**config.mk**
```make
export PLATFORM = asap7
export DESIGN_NAME = result_buffer_4x
export DESIGN_NICKNAME = d
export VERILOG_FILES = /design/src/rtl/result_buffer_4x_pkg.sv /design/src/rtl/result_buffer_4x_bank.sv /design/src/rtl/result_buffer_4x.sv
export SDC_FILE = /design/constraint.sdc
export NUM_CORES = 2
export LEC_CHECK = 0
export ABC_AREA = 1
export BUFFER_PORTS_ARGS = -buffer_cell BUFx4_ASAP7_75t_R
export CORE_UTILIZATION = 30
export CORNER = BC
export CTS_CLUSTER_DIAMETER = 10
export DETAILED_ROUTE_END_ITERATION = 7
export PLACE_DENSITY_LB_ADDON = 0.1
export SETUP_SLACK_MARGIN = 10.0
export SYNTH_ARGS = -nofsm -noshare
export SYNTH_HDL_FRONTEND = slang
export SYNTH_HIERARCHICAL = 1
export SYNTH_MINIMUM_KEEP_SIZE = 0
export SYNTH_SLANG_ARGS = --single-unit
```
**constraint.sdc**
```tcl
# times in ps, capacitances in fF
create_clock -name clk -period 600 [get_ports clk]
set_input_delay 60 -clock clk [delete_from_list [all_inputs] [get_ports clk]]
set_output_delay 60 -clock clk [all_outputs]
set_load 0.5 [all_outputs]
```
**src/rtl/result_buffer_4x_pkg.sv**
```systemverilog
// rtl/result_buffer_4x_pkg.sv - shared encodings for the four-bank result buffer
package result_buffer_4x_pkg;

    localparam int NUM_BANKS = 4;

    typedef enum logic [1:0] {
        CMD_NONE  = 2'b00,
        CMD_RECV  = 2'b01,
        CMD_READ  = 2'b10,
        CMD_CLEAR = 2'b11
    } cmd_t;

    typedef enum logic [1:0] {
        ST_IDLE  = 2'b00,
        ST_RECV  = 2'b01,
        ST_READ  = 2'b10,
        ST_CLEAR = 2'b11
    } state_t;

    function automatic state_t cmd_to_state(input logic [1:0] c);
        case (c)
            CMD_RECV:  return ST_RECV;
            CMD_READ:  return ST_READ;
            CMD_CLEAR: return ST_CLEAR;
            default:   return ST_IDLE;
        endcase
    endfunction

endpackage

```
**src/rtl/result_buffer_4x_bank.sv**
```systemverilog
// rtl/result_buffer_4x_bank.sv - one MMU_SIZE x MMU_SIZE bank: row write, row clear, registered element read
module result_bank #(
    parameter int VAR_SIZE = 8,
    parameter int MMU_SIZE = 10,
    parameter int IDX_W    = (MMU_SIZE > 1) ? $clog2(MMU_SIZE) : 1
) (
    input  logic                         clk,
    input  logic                         wr_en,
    input  logic                         clr_en,
    input  logic [IDX_W-1:0]             wr_row,
    input  logic [VAR_SIZE*MMU_SIZE-1:0] wr_data,
    input  logic                         rd_en,
    input  logic [IDX_W-1:0]             rd_row,
    input  logic [IDX_W-1:0]             rd_col,
    output logic [VAR_SIZE-1:0]          rd_data
);

    logic [VAR_SIZE-1:0] mem [MMU_SIZE][MMU_SIZE];

    // Storage carries no reset; a clear is an explicit row-by-row operation.
    always_ff @(posedge clk) begin
        if (wr_en || clr_en) begin
            for (int k = 0; k < MMU_SIZE; k++) begin
                mem[wr_row][k] <= clr_en ? '0 : wr_data[VAR_SIZE*k +: VAR_SIZE];
            end
        end
        if (rd_en) begin
            rd_data <= mem[rd_row][rd_col];
        end
    end

endmodule

```
**src/rtl/result_buffer_4x.sv**
```systemverilog
// rtl/result_buffer_4x.sv - four-bank MMU result buffer: row-wide receive, serial element readout
module result_buffer_4x
    import result_buffer_4x_pkg::*;
#(
    parameter int VAR_SIZE = 8,
    parameter int MMU_SIZE = 10
) (
    input  logic                                clk,
    input  logic                                rst_n,
    input  logic signed [VAR_SIZE*MMU_SIZE-1:0] C1,
    input  logic [1:0]                          cmd,
    input  logic [4:0]                          buffer,
    input  logic [7:0]                          dim_x_in,
    input  logic [7:0]                          dim_y_in,
    input  logic                                stop,
    output logic signed [VAR_SIZE-1:0]          D,
    output logic                                d_valid,
    output logic [7:0]                          dim_x_out,
    output logic [7:0]                          dim_y_out,
    output logic                                busy
);

    localparam int IDX_W = (MMU_SIZE > 1) ? $clog2(MMU_SIZE) : 1;
    localparam logic [7:0] MAX_DIM = 8'(MMU_SIZE);

    state_t      state;
    logic [1:0]  active;
    logic [1:0]  rd_sel;
    logic [7:0]  row_ptr;
    logic [7:0]  col_ptr;
    logic [7:0]  dim_x_r [NUM_BANKS];
    logic [7:0]  dim_y_r [NUM_BANKS];
    logic [VAR_SIZE-1:0] bank_rd [NUM_BANKS];

    logic [7:0] cur_dx;
    logic [7:0] cur_dy;
    logic       dims_zero;
    logic       wr_en;
    logic       clr_en;
    logic       issue;

    assign cur_dx    = dim_x_r[active];
    assign cur_dy    = dim_y_r[active];
    assign dims_zero = (cur_dx == 8'd0) || (cur_dy == 8'd0);
    assign wr_en     = (state == ST_RECV) && !stop && !dims_zero;
    assign clr_en    = (state == ST_CLEAR);
    assign issue     = (state == ST_READ) && !stop && !dims_zero;
    assign busy      = (state != ST_IDLE);

    // Bank read data is already registered; d_valid gates it so D idles at zero.
    assign D = d_valid ? signed'(bank_rd[rd_sel]) : '0;

    function automatic logic [7:0] clamp_dim(input logic [7:0] d);
        return (d > MAX_DIM) ? MAX_DIM : d;
    endfunction

    for (genvar b = 0; b < NUM_BANKS; b++) begin : g_bank
        result_bank #(
            .VAR_SIZE (VAR_SIZE),
            .MMU_SIZE (MMU_SIZE),
            .IDX_W    (IDX_W)
        ) u_bank (
            .clk     (clk),
            .wr_en   (wr_en && (active == 2'(b))),
            .clr_en  (clr_en && (active == 2'(b))),
            .wr_row  (row_ptr[IDX_W-1:0]),
            .wr_data (C1),
            .rd_en   (issue && (active == 2'(b))),
            .rd_row  (row_ptr[IDX_W-1:0]),
            .rd_col  (col_ptr[IDX_W-1:0]),
            .rd_data (bank_rd[b])
        );
    end

    always_ff @(posedge clk) begin
        if (!rst_n) begin
            state     <= ST_IDLE;
            active    <= 2'd0;
            rd_sel    <= 2'd0;
            row_ptr   <= 8'd0;
            col_ptr   <= 8'd0;
            d_valid   <= 1'b0;
            dim_x_out <= 8'd0;
            dim_y_out <= 8'd0;
            for (int i = 0; i < NUM_BANKS; i++) begin
                dim_x_r[i] <= 8'd0;
                dim_y_r[i] <= 8'd0;
            end
        end else begin
            d_valid <= issue;
            rd_sel  <= active;

            if (buffer <= 5'd3) begin
                dim_x_out <= dim_x_r[buffer[1:0]];
                dim_y_out <= dim_y_r[buffer[1:0]];
            end else begin
                dim_x_out <= 8'd0;
                dim_y_out <= 8'd0;
            end

            case (state)
                ST_IDLE: begin
                    if ((cmd != CMD_NONE) && (buffer <= 5'd3)) begin
                        active  <= buffer[1:0];
                        row_ptr <= 8'd0;
                        col_ptr <= 8'd0;
                        state   <= cmd_to_state(cmd);
                        if (cmd == CMD_RECV) begin
                            dim_x_r[buffer[1:0]] <= clamp_dim(dim_x_in);
                            dim_y_r[buffer[1:0]] <= clamp_dim(dim_y_in);
                        end else if (cmd == CMD_CLEAR) begin
                            dim_x_r[buffer[1:0]] <= 8'd0;
                            dim_y_r[buffer[1:0]] <= 8'd0;
                        end
                    end
                end
                ST_RECV: begin
                    if (dims_zero) begin
                        state <= ST_IDLE;
                    end else if (!stop) begin
                        row_ptr <= row_ptr + 8'd1;
                        if (row_ptr == cur_dx - 8'd1) state <= ST_IDLE;
                    end
                end
                ST_READ: begin
                    if (dims_zero) begin
                        state <= ST_IDLE;
                    end else if (!stop) begin
                        if (col_ptr == cur_dy - 8'd1) begin
                            col_ptr <= 8'd0;
                            if (row_ptr == cur_dx - 8'd1) state <= ST_IDLE;
                            else                          row_ptr <= row_ptr + 8'd1;
                        end else begin
                            col_ptr <= col_ptr + 8'd1;
                        end
                    end
                end
                ST_CLEAR: begin
                    row_ptr <= row_ptr + 8'd1;
                    if (row_ptr == MAX_DIM - 8'd1) state <= ST_IDLE;
                end
                default: state <= ST_IDLE;
            endcase
        end
    end

endmodule

```
==> flow_summary_export.csv <==
group,metric,value,unit
run_status,outcome,"complete, but fails checks",
run_status,failed_checks,"max-slew violations",
timing,setup_viol,0,
synthesis,syn_area,0.00246,mm2
clock_tree,htreeDepth,4,
timing,fin_skew,18.5,ps
place,dp.cells,21300,
worst_hold_path,hp-class,"primary input to flip-flop",
routing,drtIter0Drc,3380,
global_routing,grt_max_degree,129,
power,power_density,8020,mW/mm2
routing,drt_wl_total,92600,um
clock_tree,cts.path.max_buffers,4,
clock_tree,clkLatencyLatePin,128,ps
global_routing,grt.overflow.total,0,
synthesis,synthCells,21300,
synthesis,syn_avg_cell_area,0.116,um2
timing,rsz0062_at_grt,"false",
timing,final_max_slew_viol_count,36,
timing,tns,0,ps
routing,ant_nets,0,
clock_tree,cts_buffers,235,
synthesis,synth_top_area_cell,"DFFHQNx1",
synthesis,yosysWarnings,36,
synthesis,ys_types,39,
clock_tree,cts-root-buf,"BUFx24",
global_routing,grt_pass1_vias,157000,
synthesis,synth.area.top_cells,"DFFHQNx1, AO21x1, AND3x1",
clock_tree,cts_tree,"built",
layout,seqCellArea,961,um2
routing,wl_m3,43600,um
timing,hold_viol,0,
place,dp_hpwl,54700,um
routing,route.m4.wl,7200,um
flow_run,timing.max_cap.violations,0,
synthesis,ys_ff_latch,3297,
routing,wire_per_inst,4.15,um
timing,max_slew_margin,-0.0670,
die,initial_utilization,0.301,
worst_setup_path,cp_max_fo,37,
worst_setup_path,cp-end-kind,"flip-flop",
worst_setup_path,r2r_setup_slack,26,ps
layout,multi_input_area,0.00119,mm2
routing,wl_m2,39900,um
layout,fill_cells,39000,
die,std_cell_rows,335,
die,die_h,92.6,um
synthesis,synthArstFlopShare,0,
timing,fmax,1.74,GHz
timing,tightest_slew,341,ps
die,die_area,0.00857,mm2
global_routing,grt_pass1_wl,123000,um
clock_tree,clkSinkCount,3297,
synthesis,yosys-top-cells-count,"AO21x1, INVx1, DFFHQNx1",
worst_setup_path,crit_arrival,690,ps
place,portBuffers,123,
worst_setup_path,cp.required,715,ps
place,gp_congestion,0.591,
die,core,0.00819,mm2
die,die_width,92.6,um
timing,period_needed,574,ps
synthesis,yosysSeqAreaShare,0.390,
die,ios,132,
timing,finalCritPeriodShare,0.957,
worst_setup_path,startpoint_type,"flip-flop",
layout,fin_nets,21000,
layout,layout.cells.non_filler,22300,
routing,first_pass_iters,5,
power,irDropWorstVdd,4.41,mV
layout,antenna_cells,0,
routing,drc,0,
synthesis,yosysMostFrequentCell,"AO21x1",
synthesis,netlist.area_leader.share,0.390,
layout,area_delta_synth_final,6.18,%
synthesis,synthFlopType,"DFFHQNx1",
clock_tree,clkSlewWorstSetupHoldPaths,13,ps
power,leakage,1940,nW
routing,viasPerCell,8.55,
worst_setup_path,path_class,"flip-flop to flip-flop",
layout,drive_gt1_frac,0.133,
global_routing,grt_usage,0.123,
routing,route.vias.total,191000,
## critical path: stages, from the launching register on
cell      delay [ps]
DFFHQNx2          53
BUFx4f            29
OAI21x1           14
NOR2x1            17
NOR2x1            19
NOR2x2            19
NAND2x2           24
NAND2x2           14
OR2x2             21
NOR2x1            20
AND3x1            23
OR2x2             16
AND3x1            30
AND2x4            25
INVx5             28
BUFx6f            26
AO21x1            48
## routing by layer
| layer | GRT usage | vias to the layer above |
|---|---|---|
| M1 | - | 68500 |
| M2 | 0.307 | 112000 |
| M3 | 0.247 | 9450 |
| M4 | 0.0280 | 741 |
| M5 | 0.0167 | 4 |
| M6 | 0 | 0 |
| M7 | 0 | - |
## where the power goes
group | switching, mW | internal (mW) | total (mW) | leakage (nW)
logic | 1.28 | 0.725 | 2.00 | 1260
clock network | 3.91 | 6.46 | 10.4 | 142
registers | 0.0630 | 8.53 | 8.59 | 544
total | 5.25 | 15.7 | 21.0 | 1940
## registers in the layout, summed over array words and instances, names as in the netlist, named ones only
signal	flops
active	2
col_ptr	8
d_valid	1
dim_x_out	4
dim_x_r	16
dim_y_out	4
dim_y_r	16
g_bank.u_bank/mem	3200
g_bank.u_bank/rd_data	32
rd_sel	2
row_ptr	8
state	2
## area by class of cell
class / count / share of cell area
Timing Repair Buffer: 1395 / 0.0489
Clock inverter: 117 / 0.00990
Inverter: 3413 / 0.0581
Tie cell: 8 / 0.000134
Multi-Input combinational cell: 12600 / 0.455
Tap cell: 1175 / 0.0131
Sequential cell: 3297 / 0.368
Clock buffer: 321 / 0.0474
## logic make-up after synthesis
kind of cell	after synthesis	synth area share
AOI/OAI and AO/OA	6918	0.279
and+or+nand+nor	5635	0.203
buffers and inverters	5454	0.127
DFF	3297	0.390
xor gates and xnor gates	9	0.000592
other	1	0.0000178
## worst paths after layout
kind         cells after the start                     endpoint                   startpoint
max                             16  g_bank[3].u_bank/mem[0][15]                    flip-flop
min                              7  g_bank[0].u_bank/mem[9][60]                       C1[20]
max reg2reg                     16  g_bank[3].u_bank/mem[0][15]                    flip-flop
min reg2reg                      3  g_bank[3].u_bank/rd_data[5]  g_bank[3].u_bank/rd_data[5]
## placed cells by master (no fill, tap or decap), types with 20 or more instances in the layout
cell type / n
NAND3x1: 84
OA21x2: 807
BUFx24: 265
AOI21x1: 1193
AO21x1: 4075
INVx3: 66
AO22x1: 24
INVx1: 3337
AND2x2: 54
BUFx2: 578
BUFx4f: 24
BUFx4: 123
INVx5: 21
OAI21x1: 567
NAND2x1: 1243
BUFx6f: 201
BUFx12: 20
AOI211x1: 117
NOR2x1: 970
AO32x1: 26
DFFHQNx1: 3295
AO221x1: 96
BUFx3: 504
INVx6: 21
AND3x1: 3234
## repair_timing
action                      CTS  global route
setup endpoints to repair     0            20
setup buffers                 0             0
hold endpoints to repair   2931             0
hold buffers                564             0
resized for setup             0             5
## metrics by stage
| stage | setup slack (ps) | cell area, um2 | utilization | hold WS (ps) | power (mW) |
|---|---|---|---|---|---|
| floorplan | 239 | 2460 | - | 41.7 | 10.5 |
| global route | 10.8 | 2610 | 0.319 | 25.6 | 21.4 |
| global placement | 41.4 | 2420 | 0.296 | 42.7 | 10.8 |
| detailed placement | 44.2 | 2420 | 0.296 | 42.9 | 10.8 |
| finish | 25.6 | 2610 | 0.319 | 40.4 | 21.0 |
| CTS | 32.8 | 2610 | 0.319 | 0.0492 | 21.0 |
(Power assumes the default switching activity.)
